[config.mk]
export PLATFORM = ihp-sg13g2
export DESIGN_NAME = seq_multdiv
export DESIGN_NICKNAME = d
export VERILOG_FILES = /design/src/rtl/seq_multdiv_pkg.sv /design/src/rtl/seq_multdiv_iter_counter.sv /design/src/rtl/seq_multdiv.sv
export SDC_FILE = /design/constraint.sdc
export NUM_CORES = 1
export LEC_CHECK = 0
export CAP_MARGIN = 0
export CORE_AREA = 25 25 297 300
export DETAILED_ROUTE_END_ITERATION = 10
export DIE_AREA = 0 0 322 325
export DONT_BUFFER_PORTS = 1
export RECOVER_POWER = 50
export SYNTH_ARGS = -nofsm -noshare
export SYNTH_HDL_FRONTEND = slang
export SYNTH_SLANG_ARGS = --single-unit
[constraint.sdc]
create_clock -name clock -period 3.9 [get_ports clock]
set_clock_uncertainty 0.1 [all_clocks]
set_input_delay 0.195 -clock clock [delete_from_list [all_inputs] [get_ports clock]]
set_output_delay 0.195 -clock clock [all_outputs]
set_load 0.005 [all_outputs]
[src/rtl/seq_multdiv_pkg.sv]
// Shared constants and state encoding for the iterative multiply/divide unit.
package seq_multdiv_pkg;

    localparam int MD_WIDTH = 32;
    localparam int MD_ITER  = 32;
    localparam int MD_CNT_W = 6;

    typedef enum logic [1:0] {
        ST_IDLE = 2'd0,
        ST_MUL  = 2'd1,
        ST_DIV  = 2'd2,
        ST_DONE = 2'd3
    } state_e;

endpackage

[src/rtl/seq_multdiv_iter_counter.sv]
// Iteration counter: synchronous clear on start, increment per iteration,
// terminal flag on the last iteration (count == ITER-1).
module iter_counter
    import seq_multdiv_pkg::*;
#(
    parameter int CNT_W = MD_CNT_W,
    parameter int ITER  = MD_ITER
) (
    input  logic clock,
    input  logic reset,
    input  logic clear,
    input  logic inc,
    output logic terminal
);

    logic [CNT_W-1:0] cnt_q;
    logic [CNT_W-1:0] cnt_d;

    // NOTE: every always_comb output gets a default first, so no path can infer a latch.
    always_comb begin
        cnt_d = cnt_q;
        if (clear) begin
            cnt_d = '0;
        end else if (inc) begin
            cnt_d = cnt_q + 1'b1;
        end
    end

    // NOTE: state updates use non-blocking assignments so every flop samples pre-edge values.
    always_ff @(posedge clock or posedge reset) begin
        if (reset) begin
            cnt_q <= '0;
        end else begin
            cnt_q <= cnt_d;
        end
    end

    assign terminal = (cnt_q == CNT_W'(ITER - 1));

endmodule

[src/rtl/seq_multdiv.sv]
// Iterative signed multiply (radix-2 shift-add) / divide (restoring) unit,
// one iteration per clock, result registered on entry to DONE.
module seq_multdiv
    import seq_multdiv_pkg::*;
#(
    parameter int WIDTH = MD_WIDTH,
    parameter int ITER  = MD_ITER,
    parameter int CNT_W = MD_CNT_W
) (
    input  logic             clock,
    input  logic             reset,
    input  logic             ctrl_MULT,
    input  logic             ctrl_DIV,
    input  logic [WIDTH-1:0] data_operandA,
    input  logic [WIDTH-1:0] data_operandB,
    output logic [WIDTH-1:0] data_result,
    output logic             data_exception,
    output logic             data_resultRDY
);

    state_e             state_q, state_d;
    // Multiply: {product_hi, multiplier}. Divide: {remainder, quotient}.
    logic [2*WIDTH-1:0] acc_q, acc_d;
    logic [WIDTH-1:0]   mag_q, mag_d;
    logic               neg_q, neg_d;
    logic [WIDTH-1:0]   result_q, result_d;
    logic               exc_q, exc_d;

    logic               start;
    logic               busy;
    logic               last_iter;
    logic [WIDTH-1:0]   a_mag, b_mag;
    logic [WIDTH:0]     mul_sum;
    logic [2*WIDTH-1:0] mul_next;
    logic [2*WIDTH-1:0] mul_signed;
    logic [WIDTH:0]     rem_sh;
    logic [WIDTH:0]     trial;
    logic [2*WIDTH-1:0] div_next;
    logic [WIDTH-1:0]   div_signed;

    assign start = ctrl_MULT | ctrl_DIV;
    assign busy  = (state_q == ST_MUL) || (state_q == ST_DIV);

    iter_counter #(
        .CNT_W (CNT_W),
        .ITER  (ITER)
    ) u_iter_counter (
        .clock    (clock),
        .reset    (reset),
        .clear    (start),
        .inc      (busy && !start),
        .terminal (last_iter)
    );

    always_comb begin
        a_mag = data_operandA[WIDTH-1] ? -data_operandA : data_operandA;
        b_mag = data_operandB[WIDTH-1] ? -data_operandB : data_operandB;

        mul_sum    = {1'b0, acc_q[2*WIDTH-1:WIDTH]} + (acc_q[0] ? {1'b0, mag_q} : '0);
        mul_next   = {mul_sum, acc_q[WIDTH-1:1]};
        mul_signed = neg_q ? -mul_next : mul_next;

        // Carry-out of the trial subtraction means the remainder went negative: restore.
        rem_sh   = acc_q[2*WIDTH-2:WIDTH-1];
        trial    = rem_sh - {1'b0, mag_q};
        div_next = trial[WIDTH] ? {rem_sh[WIDTH-1:0], acc_q[WIDTH-2:0], 1'b0}
                                : {trial[WIDTH-1:0],  acc_q[WIDTH-2:0], 1'b1};
        div_signed = neg_q ? -div_next[WIDTH-1:0] : div_next[WIDTH-1:0];
    end

    always_comb begin
        state_d  = state_q;
        acc_d    = acc_q;
        mag_d    = mag_q;
        neg_d    = neg_q;
        result_d = result_q;
        exc_d    = exc_q;

        unique case (state_q)
            ST_MUL: begin
                acc_d = mul_next;
                if (last_iter) begin
                    state_d  = ST_DONE;
                    result_d = mul_signed[WIDTH-1:0];
                    exc_d    = (mul_signed[2*WIDTH-1:WIDTH] != {WIDTH{mul_signed[WIDTH-1]}});
                end
            end
            ST_DIV: begin
                acc_d = div_next;
                if (last_iter) begin
                    state_d = ST_DONE;
                    if (mag_q == '0) begin
                        result_d = '0;
                        exc_d    = 1'b1;
                    end else begin
                        // A non-negated quotient magnitude of 2^(WIDTH-1) only arises from MIN / -1.
                        result_d = div_signed;
                        exc_d    = div_next[WIDTH-1] & ~neg_q;
                    end
                end
            end
            default: state_d = ST_IDLE;
        endcase

        // A new request always wins, aborting whatever is in flight.
        if (start) begin
            neg_d = data_operandA[WIDTH-1] ^ data_operandB[WIDTH-1];
            if (ctrl_MULT) begin
                state_d = ST_MUL;
                acc_d   = {{WIDTH{1'b0}}, b_mag};
                mag_d   = a_mag;
            end else begin
                state_d = ST_DIV;
                acc_d   = {{WIDTH{1'b0}}, a_mag};
                mag_d   = b_mag;
            end
        end
    end

    always_ff @(posedge clock or posedge reset) begin
        if (reset) begin
            state_q  <= ST_IDLE;
            acc_q    <= '0;
            mag_q    <= '0;
            neg_q    <= 1'b0;
            result_q <= '0;
            exc_q    <= 1'b0;
        end else begin
            state_q  <= state_d;
            acc_q    <= acc_d;
            mag_q    <= mag_d;
            neg_q    <= neg_d;
            result_q <= result_d;
            exc_q    <= exc_d;
        end
    end

    assign data_result    = result_q;
    assign data_exception = exc_q;
    assign data_resultRDY = (state_q == ST_DONE);

endmodule

Yosys cells after proc, flatten, opt, wreduce, memory -nomap -nowiden
Index checks and enable logic that the tools add are counted.

cells by class
  bitwise gates (word level) = 4
  reduce and logical (&&, ||, !) cells = 9
  muxes and demuxes = 24
  equal/unequal tests = 8
  add/sub/neg operators = 7

operators by type and width
  cell                                                   count
  2-to-1 mux 32 bit                                      9
  2-to-1 mux 64 bit                                      3
  case mux 64 bit (2 select lines)                       1
  negator 32 bit                                         3
  negator 64 bit                                         1
  case mux 32 bit (2 select lines)                       1
  adder 32 x 32 -> 33 bit                                1
  subtractor 32 x 32 -> 33 bit                           1
  logical NOT 32 bit                                     1
  inequality test 32 bit                                 1
  2-to-1 mux 6 bit                                       2
  2-to-1 mux 2 bit                                       4
  adder 6 x 1 -> 6 bit, second input constant            1
  == test 6 x 5 -> 1 bit, second input constant          1
  == test 2 bit, second input constant                   2
  inequality test 2 bit, second input constant           2
  nonzero test 2 bit                                     2
  2-to-1 mux 1 bit                                       3
  inequality test 3 x 1 -> 1 bit, second input constant  1
  AND reduction 3 bit                                    1
  nonzero test 3 bit                                     1
  == test 2 x 1 -> 1 bit, second input constant          1
  case mux 1 bit (2 select lines)                        1
  OR reduction 2 bit                                     1
  7 further kinds                                        7

word-level totals
  flip-flop bits (word level) = 138
  output and inout port bits = 34
  word-level logic and storage cells = 59

Longest topological paths before layout
Gate-level depths: netlist of run 1.

  depth in word-level cells = 7
  mapped depth = 24

By module
Synthesis of run 1 repeated with hierarchy kept, for this count alone.

second synthesis, totals
  cells, all modules = 2460
  area total of the unflattened synthesis = 29041.7 um2

modules (own cells, without submodules)
  module        area each (um2)  instances  sequential area each (um2)  cells an instance
  seq_multdiv   28533.7          1          6466.5                      2432
  iter_counter  508.0            1          293.9                       28

Least setup slack after synthesis of run 1
OpenSTA, ideal clock, no wires.

  path kind = reg2reg
  start point = reg acc_q[4]
  end point = reg exc_q, in the netlist data_exception
  arrival time = 3056 ps
  stages on the path, launching flop included = 23
  path slack = 618 ps
  setup time = 126 ps
  data required time = 3674 ps
  cells stage by stage = dfrbpq_1 buf_16 nor4_2 buf_8 nand4_1 buf_4 nor4_2 nand3_1 buf_4 nor4_2 nand4_1 nor4_2 nand4_1 buf_4 nor4_2 nand4_1 buf_4 nor4_2 xor2_1 nand4_1 a221oi_1 mux2_1 a21oi_2

between the ends
  word-level cells in the longest chain between the ends = 5

RTL lines
  element                          RTL line            RTL
  from (decl)                      seq_multdiv.sv:23   logic [2*WIDTH-1:0] acc_q, acc_d;
  from (signal assigned)           seq_multdiv.sv:123  acc_q <= '0;
  from (signal assigned)           seq_multdiv.sv:130  acc_q <= acc_d;
  negator 64 bit                   seq_multdiv.sv:61   mul_signed = neg_q ? -mul_next : mul_next;
  2-to-1 mux 64 bit                seq_multdiv.sv:61
  inequality test 32 bit           seq_multdiv.sv:85   exc_d = (mul_signed[2*WIDTH-1:WIDTH] != {WIDTH{mul_signed[WIDTH-1]}});
  2-to-1 mux 1 bit                 seq_multdiv.sv:82   if (last_iter) begin
  case mux 1 bit (2 select lines)  seq_multdiv.sv:79   unique case (state_q)
  to (signal assigned)             seq_multdiv.sv:127  exc_q <= 1'b0;
  to (signal assigned)             seq_multdiv.sv:134  exc_q <= exc_d;
  to (decl)                        seq_multdiv.sv:27   logic exc_q, exc_d;

Every way passes these cells. The select of a mux whose other input is x is not followed.
A chain may end at the register's enable or synchronous reset.

Final worst setup path of run 1
  start point = reg acc_q[0]
  end point = reg exc_q, in the netlist data_exception

between the ends
  word-level cells in the longest chain between the ends = 7

RTL lines
  element                              RTL line           RTL
  2-to-1 mux 32 bit (*)                seq_multdiv.sv:59  mul_sum = {1'b0, acc_q[2*WIDTH-1:WIDTH]} + (acc_q[0] ? {1'b0, mag_q} : '0);
  adder 32 x 32 -> 33 bit (*)          seq_multdiv.sv:59
  negator 64 bit                       seq_multdiv.sv:61
  2-to-1 mux 64 bit (*)                seq_multdiv.sv:61
  inequality test 32 bit (*)           seq_multdiv.sv:85
  2-to-1 mux 1 bit (*)                 seq_multdiv.sv:82
  case mux 1 bit (2 select lines) (*)  seq_multdiv.sv:79

Mark *: on every way between the ends. The rest lies on a longest branch, timed or not. The select of a mux whose other input is x is not followed.

==> results of run 1 <==
## power by group through the flow
stage / registers (mW) / logic [mW] / clock network (mW)
final: 2.12 / 1.32 / 1.80
after global routing: 2.13 / 1.44 / 1.87
after CTS: 2.11 / 1.28 / 1.79
after detailed placement: 2.13 / 1.18 / 0
after global placement: 2.12 / 1.16 / 0
after floorplan: 2.07 / 0.972 / 0
## worst paths after layout
kind,endpoint,slack [ps],depth (start not counted)
min in group asynchronous,mag_q[10]$_DFFE_PP0P_,350,2
setup / recovery,data_exception$_DFFE_PP0P_,130,20
hold reg to reg,data_result[0]$_DFFE_PP0P_,230,2
setup reg to reg,data_exception$_DFFE_PP0P_,130,20
hold / removal,mag_q[21]$_DFFE_PP0P_,30,4
max in group asynchronous,u_iter_counter.cnt_q[5]$_DFFE_PP0P_,2220,6
## logic make-up after synthesis
family,count (synthesis)
AO/OA/AOI/OAI,662
XOR/XNOR,234
buffers and inverters,398
flip-flops,138
multiplexers,8
AND/OR/NAND/NOR,922
## cell usage after synthesis, types with 28 or more instances
library cell / number / area share
a21o_1: 30 / 0.014
a21oi_1: 148 / 0.048
a221oi_1: 69 / 0.036
a22oi_1: 125 / 0.049
and2_1: 29 / 0.0095
buf_1: 270 / 0.071
buf_2: 30 / 0.0098
dfrbpq_1: 138 / 0.24
inv_1: 91 / 0.018
nand2_1: 263 / 0.069
nand2b_1: 55 / 0.018
nand3_1: 79 / 0.026
nand4_1: 28 / 0.011
nor2_1: 231 / 0.060
nor2b_1: 60 / 0.020
nor3_1: 46 / 0.015
nor4_1: 36 / 0.014
o21ai_1: 289 / 0.094
or2_1: 33 / 0.011
xnor2_1: 165 / 0.086
xor2_1: 69 / 0.036
## cell type report
class	instances	area share
Clock buffer	49	0.0498
Clock inverter	10	0.00180
Inverter	91	0.0164
Multi-Input combinational cell	1826	0.601
Sequential cell	138	0.224
Timing Repair Buffer	344	0.107
## per-layer routing
metal,wire length [um],vias to the layer above,global-route usage,share of wire
Metal5,664,-,0.00213,0.0083
Metal4,6980,39,0.00522,0.087
Metal3,33400,967,0.144,0.42
Metal2,38900,8450,0.242,0.49
Metal1,-,8366,-,-
## worst max-delay path: cells and delay by family (launching register included)
| kind | cells | cell delay [ps] |
|---|---|---|
| AO/OA/AOI/OAI | 9 | 1550 |
| buffers and inverters | 4 | 730 |
| AND/OR/NAND/NOR | 4 | 450 |
| XOR/XNOR | 2 | 440 |
| flip-flops | 1 | 260 |
| multiplexers | 1 | 160 |
## registers in the layout (all words and copies together), names as in the netlist
register              cells
acc_q                    64
data_result              32
mag_q                    32
u_iter_counter.cnt_q      6
state_q                   2
data_exception            1
neg_q                     1
## stage by stage
step | total power [mW] | area (um^2) | instances | worst slack (ps)
2_1_floorplan | 3.04 | 27800 | 2362 | 618
3_5_place_dp | 3.31 | 27200 | 2293 | 122
6_report | 5.23 | 30200 | 2458 | 127
5_1_grt | 5.44 | 30200 | 2458 | -144
3_3_place_gp | 3.29 | 27200 | 2293 | 267
4_1_cts | 5.19 | 30000 | 2429 | 52.0
## repair_timing
action	in CTS	in global routing
setup buffers	0	6
gates resized for setup	0	1
setup endpoints to repair	0	2
endpoints found under the hold margin	54	3
hold buffers	77	2
==> metrics.txt, run 1 <==
Sink Count=138; drt total wl=79.9 mm; Setup crit start=acc_q[0]$_DFFE_PP0P_; CTS Buffer Depth=3; Crit path largest cell delay=340 ps; minimum hold slack=32.1 ps; Arr. time, crit path=3930 ps; slew of the pin with the lowest slew margin=727 ps; Tap Count=0; CTS tree=built; Leakage=2860 nW; worst hold-check path type=input pin to flop; simple-gate share of the synthesized area=0.284; pin count of the biggest net entering global routing=69; Antenna diodes=0; mux contribution to synthesized area=0.00522; final worst-path cycle share=0.967; slowest CP cell=a221oi_1; post-synthesis sequential area ratio=0.243; CTS Buf Count=49; status=complete, but fails checks; post-synthesis compound-gate area fraction=0.242; global-route wire length before repair=118 mm; reg-to-reg critical path startpoint=acc_q[0]$_DFFE_PP0P_; Area Overhead vs Synth=8.75%; die height=325 um; post-synthesis net count=2430; Worst Setup Start Kind=flop; drt pass-1 iters=7; Fillers=4729; dpl hpwl=60.6 mm; final core utilization=0.410; Reg area=0.00676 mm^2; Distinct cells, synth=33; Placer Congestion=0.511; flops & latches, synth=138; worst path required time=4050 ps; CP max FO=8; Via Count=17822; internal power=3.74 mW; Slew HR=0.710; Setup Viol. Count Final=0; hold wc startpoint=data_operandB[21]; most frequent cells in the layout=o21ai_1 (289), nand2_1 (263), buf_1 (256); commonest non-fill, non-tap cell in the layout=o21ai_1; Vias/cell=7.25; antenna violations before repair=0; pwr dens=173 mW/mm^2; critical setup path kind=flop to flop; Mapped Cells=2362; Final Max Tran Viols=0; fin crit period=3770 ps; port buffer count=0; power share of the combinational group=0.252; Sw Ratio=0.284; Fin. Hold Viols=0; clock power share=0.343; yosys warns=1; pins over their fanout limit=1; Die Wd=322 um; IR Drop Worst-Case VDD=6.08 mV; DIE AREA=0.105 mm^2; vias in the first global route=16392; unrepaired setup endpoints after global routing=yes; nets@finish=2518; sw power=1.49 mW; Multi-input gate area=0.0182 mm^2; drt first-iter violations=1515; Achievable Freq=265 MHz; violated checks=fanout limit; effective utilization at floorplan=0.377; layout cell share with drive strength beyond 1=0.0269; Root Buffer=buf_8; later-pin clock latency in the skew report=380 ps; Post-DRT Antenna Nets=0; critical-path cell list=buf_1, buf_1, buf_1, o21ai_1, nand3_1, o21ai_1, and3_1, a221oi_1, o21ai_1, buf_1, a221oi_1, a21oi_1, o21ai_1, nand3b_1, xnor2_1, xor2_1, nand4_1, a221oi_1, mux2_1, a21oi_2; H-tree lvl count=5; Reg power frac=0.404; clock slew seen by the registers of the worst setup and hold paths=30 ps; Top FF cell, synth=dfrbpq_1; DRC=0; WL/cell=32.5 um; Netlist Area Pre-Place=0.0278 mm^2; crit end category=flop; row cnt=72; xor and xnor fraction of the mapped netlist area=0.122; GRT Overall Usage=0.0960; Core ar.=0.0738 mm^2; Max-Cap Viols=0; gr ovfl total=0; Fin Setup TNS=0 ps; synthesized area per cell=11.8 um^2; main combinational cell family by area after synthesis=simple AND/OR/NAND/NOR gates; I/O Pins=102
Note: power is estimated with default switching activity, not from simulation.
==> run 2: changes to the inputs <==
clock period = 4.1 ns   (was 3.9 ns; I/O delays follow)
==> run 2 against run 1 <==
The run still ends with fanout limit unresolved. Critical path depth fell by 3. Combinational power down 6%. Hold slack got worse by 23 ps.
==> metrics.txt, run 2 (same netlist as run 1, synthesis figures left out) <==
WL/cell=32.9 um (+1.2%); Antenna diodes=0 (unchanged); slowest CP cell=dlygate4sd3_1; worst path required time=4260 ps (+210 ps); port buffer count=0 (unchanged); I/O Pins=102 (unchanged); dpl hpwl=61.0 mm (+0.61%); Setup Viol. Count Final=0 (unchanged); reg-to-reg critical path startpoint=acc_q[0]$_DFFE_PP0P_; WL Metal3=33.5 mm (+0.37%); register with the most flip-flops=acc_q; die height=325 um (unchanged); critical-path cell list=dlygate4sd3_1, inv_1, nand4_1, or4_1, or4_1, or4_1, nor3_1, nand2b_1, or3_1, or3_1, or2_1, or2_1, nor4_1, dlygate4sd3_1, nand2_1, o21ai_1, dlygate4sd3_1; drt total wl=80.0 mm (about the same); H-tree lvl count=5 (unchanged); row cnt=72 (unchanged); Crit path largest cell delay=480 ps (+140 ps); DRC=0 (unchanged); pwr dens=166 mW/mm^2 (-4.3%); CP max FO=5 (-3); violated checks=fanout limit; nets@finish=2489 (-1.2%); critical setup path kind=input pin to flop; Leakage=2870 nW (+0.27%); hold wc startpoint=ctrl_DIV; worst hold-check path type=input pin to flop; WL Metal2=38.2 mm (-1.7%); vias in the first global route=16434 (+0.26%); GRT Overall Usage=0.0969 (+0.000917); Tap Count=0 (unchanged); unrepaired setup endpoints after global routing=no; Fin. Hold Viols=0 (unchanged); final core utilization=0.405 (-0.00418); WHS Path Cells=3 (-1); Reg area=0.00676 mm^2 (unchanged); Core ar.=0.0738 mm^2 (unchanged); antenna violations before repair=0 (unchanged); layout cell share with drive strength beyond 1=0.0301 (+0.00320); reg-to-reg slack, setup=240 ps (+110 ps); IR Drop Worst-Case VDD=6.65 mV (+9.3%); global-route wire length before repair=119 mm (+0.86%); effective utilization at floorplan=0.377 (unchanged); commonest non-fill, non-tap cell in the layout=o21ai_1; max reg flops=64 (unchanged); CTS Buf Count=49 (unchanged); CTS tree=built; Die Wd=322 um (unchanged); Slew HR=0.809 (+0.0989); pins over their fanout limit=1 (unchanged); Root Buffer=buf_8; Multi-input gate area=0.0182 mm^2 (about the same); hold path endpoint=acc_q[12]$_DFFE_PP0P_; Post-DRT Antenna Nets=0 (unchanged); Sink Count=138 (unchanged); Via Count=17764 (-0.33%); later-pin clock latency in the skew report=390 ps (about the same); Arr. time, crit path=4060 ps (+130 ps); slew of the pin with the lowest slew margin=479 ps (-248 ps); Metal4 WL=7.66 mm (+9.8%); Max-Cap Viols=0 (unchanged); Area Overhead vs Synth=7.64%; status=complete, but fails checks; drt first-iter violations=1593 (+5.1%); DIE AREA=0.105 mm^2 (unchanged); final worst-path cycle share=0.951; Vias/cell=7.31 (+0.86%); CTS Buffer Depth=3 (unchanged); Worst Setup Start Kind=input pin; clock slew seen by the registers of the worst setup and hold paths=30 ps (about the same); Reg2Reg Depth=18 (-10%); FF-to-FF End=data_exception$_DFFE_PP0P_; gr ovfl total=0 (unchanged); Final Max Tran Viols=0 (unchanged); Fin Setup TNS=0 ps (unchanged); Fillers=4761 (+0.68%); drt pass-1 iters=5 (-2); pin count of the biggest net entering global routing=69 (unchanged); max layer used=Metal5; Placer Congestion=0.551 (+7.8%); Achievable Freq=256 MHz; fin crit period=3900 ps; crit end category=flop; most frequent cells in the layout=o21ai_1 (289), nand2_1 (263), buf_1 (237)
-- run 2: critical path: cells and delay by family --
| family | cells | cell delay (ps) |
|---|---|---|
| AO/OA/AOI/OAI | 1 | 50 |
| buffers and inverters | 4 | 1320 |
| AND/OR/NAND/NOR | 12 | 2490 |
-- run 2: stage by stage --
stage	area (um^2)	total power, mW	setup WS [ps]	hold WS (ps)	cells
after floorplan	27800	2.89	818	170	2362
after global placement	27000	3.13	415	214	2272
after detailed placement	27000	3.15	249	215	2272
after CTS	29600	4.92	205	1.61	2391
after global routing	29900	5.16	2.94	0.171	2429
final	29900	4.96	200	9.41	2429
-- run 2: how the worst max path moves through the flow --
stage,start,end,slack (ps),cells after the start
after CTS,mag_q[0]$_DFFE_PP0P_,data_exception$_DFFE_PP0P_,200,16
after global routing,acc_q[0]$_DFFE_PP0P_,data_exception$_DFFE_PP0P_,3,20
final,data_operandA[5],mag_q[31]$_DFFE_PP0P_,200,17
after global placement,mag_q[0]$_DFFE_PP0P_,data_exception$_DFFE_PP0P_,410,16
after detailed placement,acc_q[0]$_DFFE_PP0P_,data_exception$_DFFE_PP0P_,250,18
after floorplan,acc_q[4]$_DFFE_PP0P_,data_exception$_DFFE_PP0P_,820,22
-- run 2: layer usage --
layer / global-route usage / vias up
Metal2: 0.239 / 8424
Metal1: - / 8308
Metal4: 0.0112 / 36
Metal5: 0.00115 / -
Metal3: 0.146 / 996
-- run 2: power breakdown --
part | switching, mW | internal, mW
Combinational | 0.779 | 0.456
Clock | 0.541 | 1.16
Sequential | 0.0878 | 1.93
-- run 2: cell type report --
cell class / instances / share of cell area
clock inverters: 10 / 0.00182
repair buffers: 315 / 0.0981
inverters: 91 / 0.0166
flip-flops and latches: 138 / 0.226
clock buffers: 49 / 0.0503
multi-input cells: 1826 / 0.607
-- run 2: what timing repair did --
item                                    CTS  global route
gates resized for setup                   0             1
hold endpoints to repair                 50             3
hold buffers                             60             3
endpoints found under the setup margin    0             1
setup buffers                             0            14
==> run 3: changes to the inputs <==
CAP_MARGIN = 20   (was 0)
CORE_AREA = 25 25 232 235   (was 25 25 297 300)
DIE_AREA = 0 0 257 260   (was 0 0 322 325)
PLACE_DENSITY = 0.82   (was default)
==> run 3 against run 2 <==
The flow still finishes with violations (fanout limit). Largest power group unchanged. Non-clock buffer count down 5. Via count increased by 2.5%. Total power barely moved. Global-route usage rose by 4.9 points. Sequential power about the same. Hold slack got worse by 6.6 ps.
==> metrics.txt, run 3 (same netlist as run 1, synthesis figures left out) <==
status=complete, but fails checks; violated checks=fanout limit; Fin. Hold Viols=0 (unchanged); Setup WS post-layout=196 ps (-4.50 ps); drt total wl=76.9 mm (-3.9%); Vias/cell=7.51 (+2.7%); commonest non-fill, non-tap cell in the layout=o21ai_1; Core ar.=0.0429 mm^2 (-42%); most frequent cells in the layout=o21ai_1 (289), nand2_1 (263), buf_1 (243); WHS Path Cells=2 (-1); die height=260 um (-20%); Die Wd=257 um (-20%); DRC=0 (unchanged); CP max FO=8 (+3); Setup Viol. Count Final=0 (unchanged); worst path required time=4240 ps (-20 ps); CTS tree=built; Placer Congestion=0.592 (+7.4%); reg-to-reg slack, setup=200 ps (-40 ps); pins over their fanout limit=1 (unchanged); Reg power frac=0.406 (about the same); clock slew seen by the registers of the worst setup and hold paths=30 ps (about the same); H-tree lvl count=5 (unchanged); antenna violations before repair=1 (+1); Slew HR=0.805 (-0.00424); slew of the pin with the lowest slew margin=489 ps (+10.6 ps); hold wc startpoint=ctrl_DIV; Sw Ratio=0.288 (+0.00374); final core utilization=0.694 (+0.289); WL Metal2=34.3 mm (-10%); WL/cell=31.7 um (-3.7%); Leakage=997 nW (-65%); Via Count=18201 (+2.5%); IR Drop Worst-Case VDD=3.45 mV (-48%); drt first-iter violations=2238 (+40%); layout cell share with drive strength beyond 1=0.0276 (-0.00241); Multi-input gate area=0.0182 mm^2 (about the same); drt pass-1 iters=5 (unchanged); Tap Count=0 (unchanged); sw power=1.43 mW (+1.4%); clock power share=0.348 (+0.003); Area Overhead vs Synth=7.13%; Arr. time, crit path=4050 ps (about the same); Worst Setup Start Kind=flop; port buffer count=0 (unchanged); WL Metal3=31.9 mm (-4.9%); CTS Buf Count=49 (unchanged); fin crit period=3900 ps (+4.50 ps); critical setup path kind=flop to flop; GRT Overall Usage=0.146 (+0.0492); vias in the first global route=16246 (-1.1%); row cnt=55 (-24%); worst hold-check path type=input pin to flop; global-route wire length before repair=116 mm (-3.2%); internal power=3.53 mW (-0.42%); pwr dens=167 mW/mm^2 (+0.53%); gr ovfl total=0 (unchanged); nets@finish=2484 (-0.20%); power share of the combinational group=0.246 (-0.003); later-pin clock latency in the skew report=380 ps (about the same); Max-Cap Viols=0 (unchanged); final worst-path cycle share=0.952 (+0.00110); hold path endpoint=u_iter_counter.cnt_q[0]$_DFFE_PP0P_; Sink Count=138 (unchanged); Achievable Freq=256 MHz (-0.12%); CTS Buffer Depth=3 (unchanged); Fillers=2109 (-56%); Final Max Tran Viols=0 (unchanged); FF-to-FF End=data_exception$_DFFE_PP0P_; Pwr Total=4.96 mW (about the same); dpl hpwl=56.7 mm (-7.0%); max reg flops=64 (unchanged); Reg area=0.00676 mm^2 (unchanged); pin count of the biggest net entering global routing=70 (+1.4%); DIE AREA=0.0668 mm^2 (-36%); register with the most flip-flops=acc_q; crit end category=flop; I/O Pins=102 (unchanged); reg-to-reg critical path startpoint=acc_q[0]$_DFFE_PP0P_; effective utilization at floorplan=0.648 (+0.271); Antenna diodes=0 (unchanged); Post-DRT Antenna Nets=0 (unchanged); Metal4 WL=9.92 mm (+30%); dpl ws=253 ps (+3.54 ps); Root Buffer=buf_8; Reg2Reg Depth=21 (+3)
run 3: changes by cell type in the layout (fill, tap and decap cells not counted), sizes merged:
cell,previous run,this run
buf,301,302
dlygate4sd3,63,57
run 3: worst max-delay path, stage by stage (launching register included):
cell and delay (ps):
dfrbpq_1 220, buf_2 160, buf_1 180, buf_1 190
buf_2 150, a21oi_1 70, nor2b_1 60, a22oi_1 160
nor2b_1 250, a22oi_1 220, nor2b_1 90, a21o_1 110
a221oi_1 150, buf_1 120, a221oi_1 190, a21oi_1 130
o21ai_1 160, xor2_1 340, a221oi_1 210, nor4_1 250
mux2_1 220, a21oi_2 60
run 3: how the worst max path moves through the flow:
stage	from	endpoint	depth (start not counted)
after floorplan	acc_q[4]$_DFFE_PP0P_	data_exception$_DFFE_PP0P_	22
after global placement	mag_q[0]$_DFFE_PP0P_	data_exception$_DFFE_PP0P_	16
after detailed placement	acc_q[33]$_DFFE_PP0P_	data_exception$_DFFE_PP0P_	16
after CTS	acc_q[4]$_DFFE_PP0P_	data_exception$_DFFE_PP0P_	16
after global routing	acc_q[0]$_DFFE_PP0P_	data_exception$_DFFE_PP0P_	21
final	acc_q[0]$_DFFE_PP0P_	data_exception$_DFFE_PP0P_	21
run 3: timing repair:
item                       CTS  global route
gates resized for setup      0             0
setup buffers                0            11
hold endpoints to repair    51             0
hold buffers                57             0
setup endpoints to repair    0             1
run 3: layout make-up:
type | instances | area share
multi-input cells | 1826 | 0.610
flip-flops and latches | 138 | 0.227
repair buffers | 310 | 0.0939
clock buffers | 49 | 0.0505
inverters | 91 | 0.0166
clock inverters | 10 | 0.00183
run 3: metal layers:
layer	up-vias	track usage	part of all wire
Metal1	8291	-	-
Metal2	8356	0.363	0.45
Metal3	1472	0.217	0.42
Metal4	82	0.0193	0.13
Metal5	-	0.00130	0.0091
run 3: stage by stage:
| step | cell area [um^2] | std cells | setup TNS (ps) | hold slack, ps |
|---|---|---|---|---|
| finish | 29800 | 2424 | 0 | 2.83 |
| global route | 29800 | 2424 | -78.4 | 8.63 |
| CTS | 29500 | 2393 | 0 | 1.15 |
| detailed placement | 27100 | 2277 | 0 | 210 |
| global placement | 27100 | 2277 | 0 | 212 |
| floorplan | 27800 | 2362 | 0 | 170 |
run 3: power by group through the flow:
stage                     combinational [mW]  clock [mW]  sequential (mW)
after floorplan                        0.924           0             1.97
after global placement                  1.06           0             2.02
after detailed placement                1.09           0             2.02
after CTS                               1.17        1.71             2.01
after global routing                    1.32        1.78             2.02
final                                   1.22        1.72             2.01
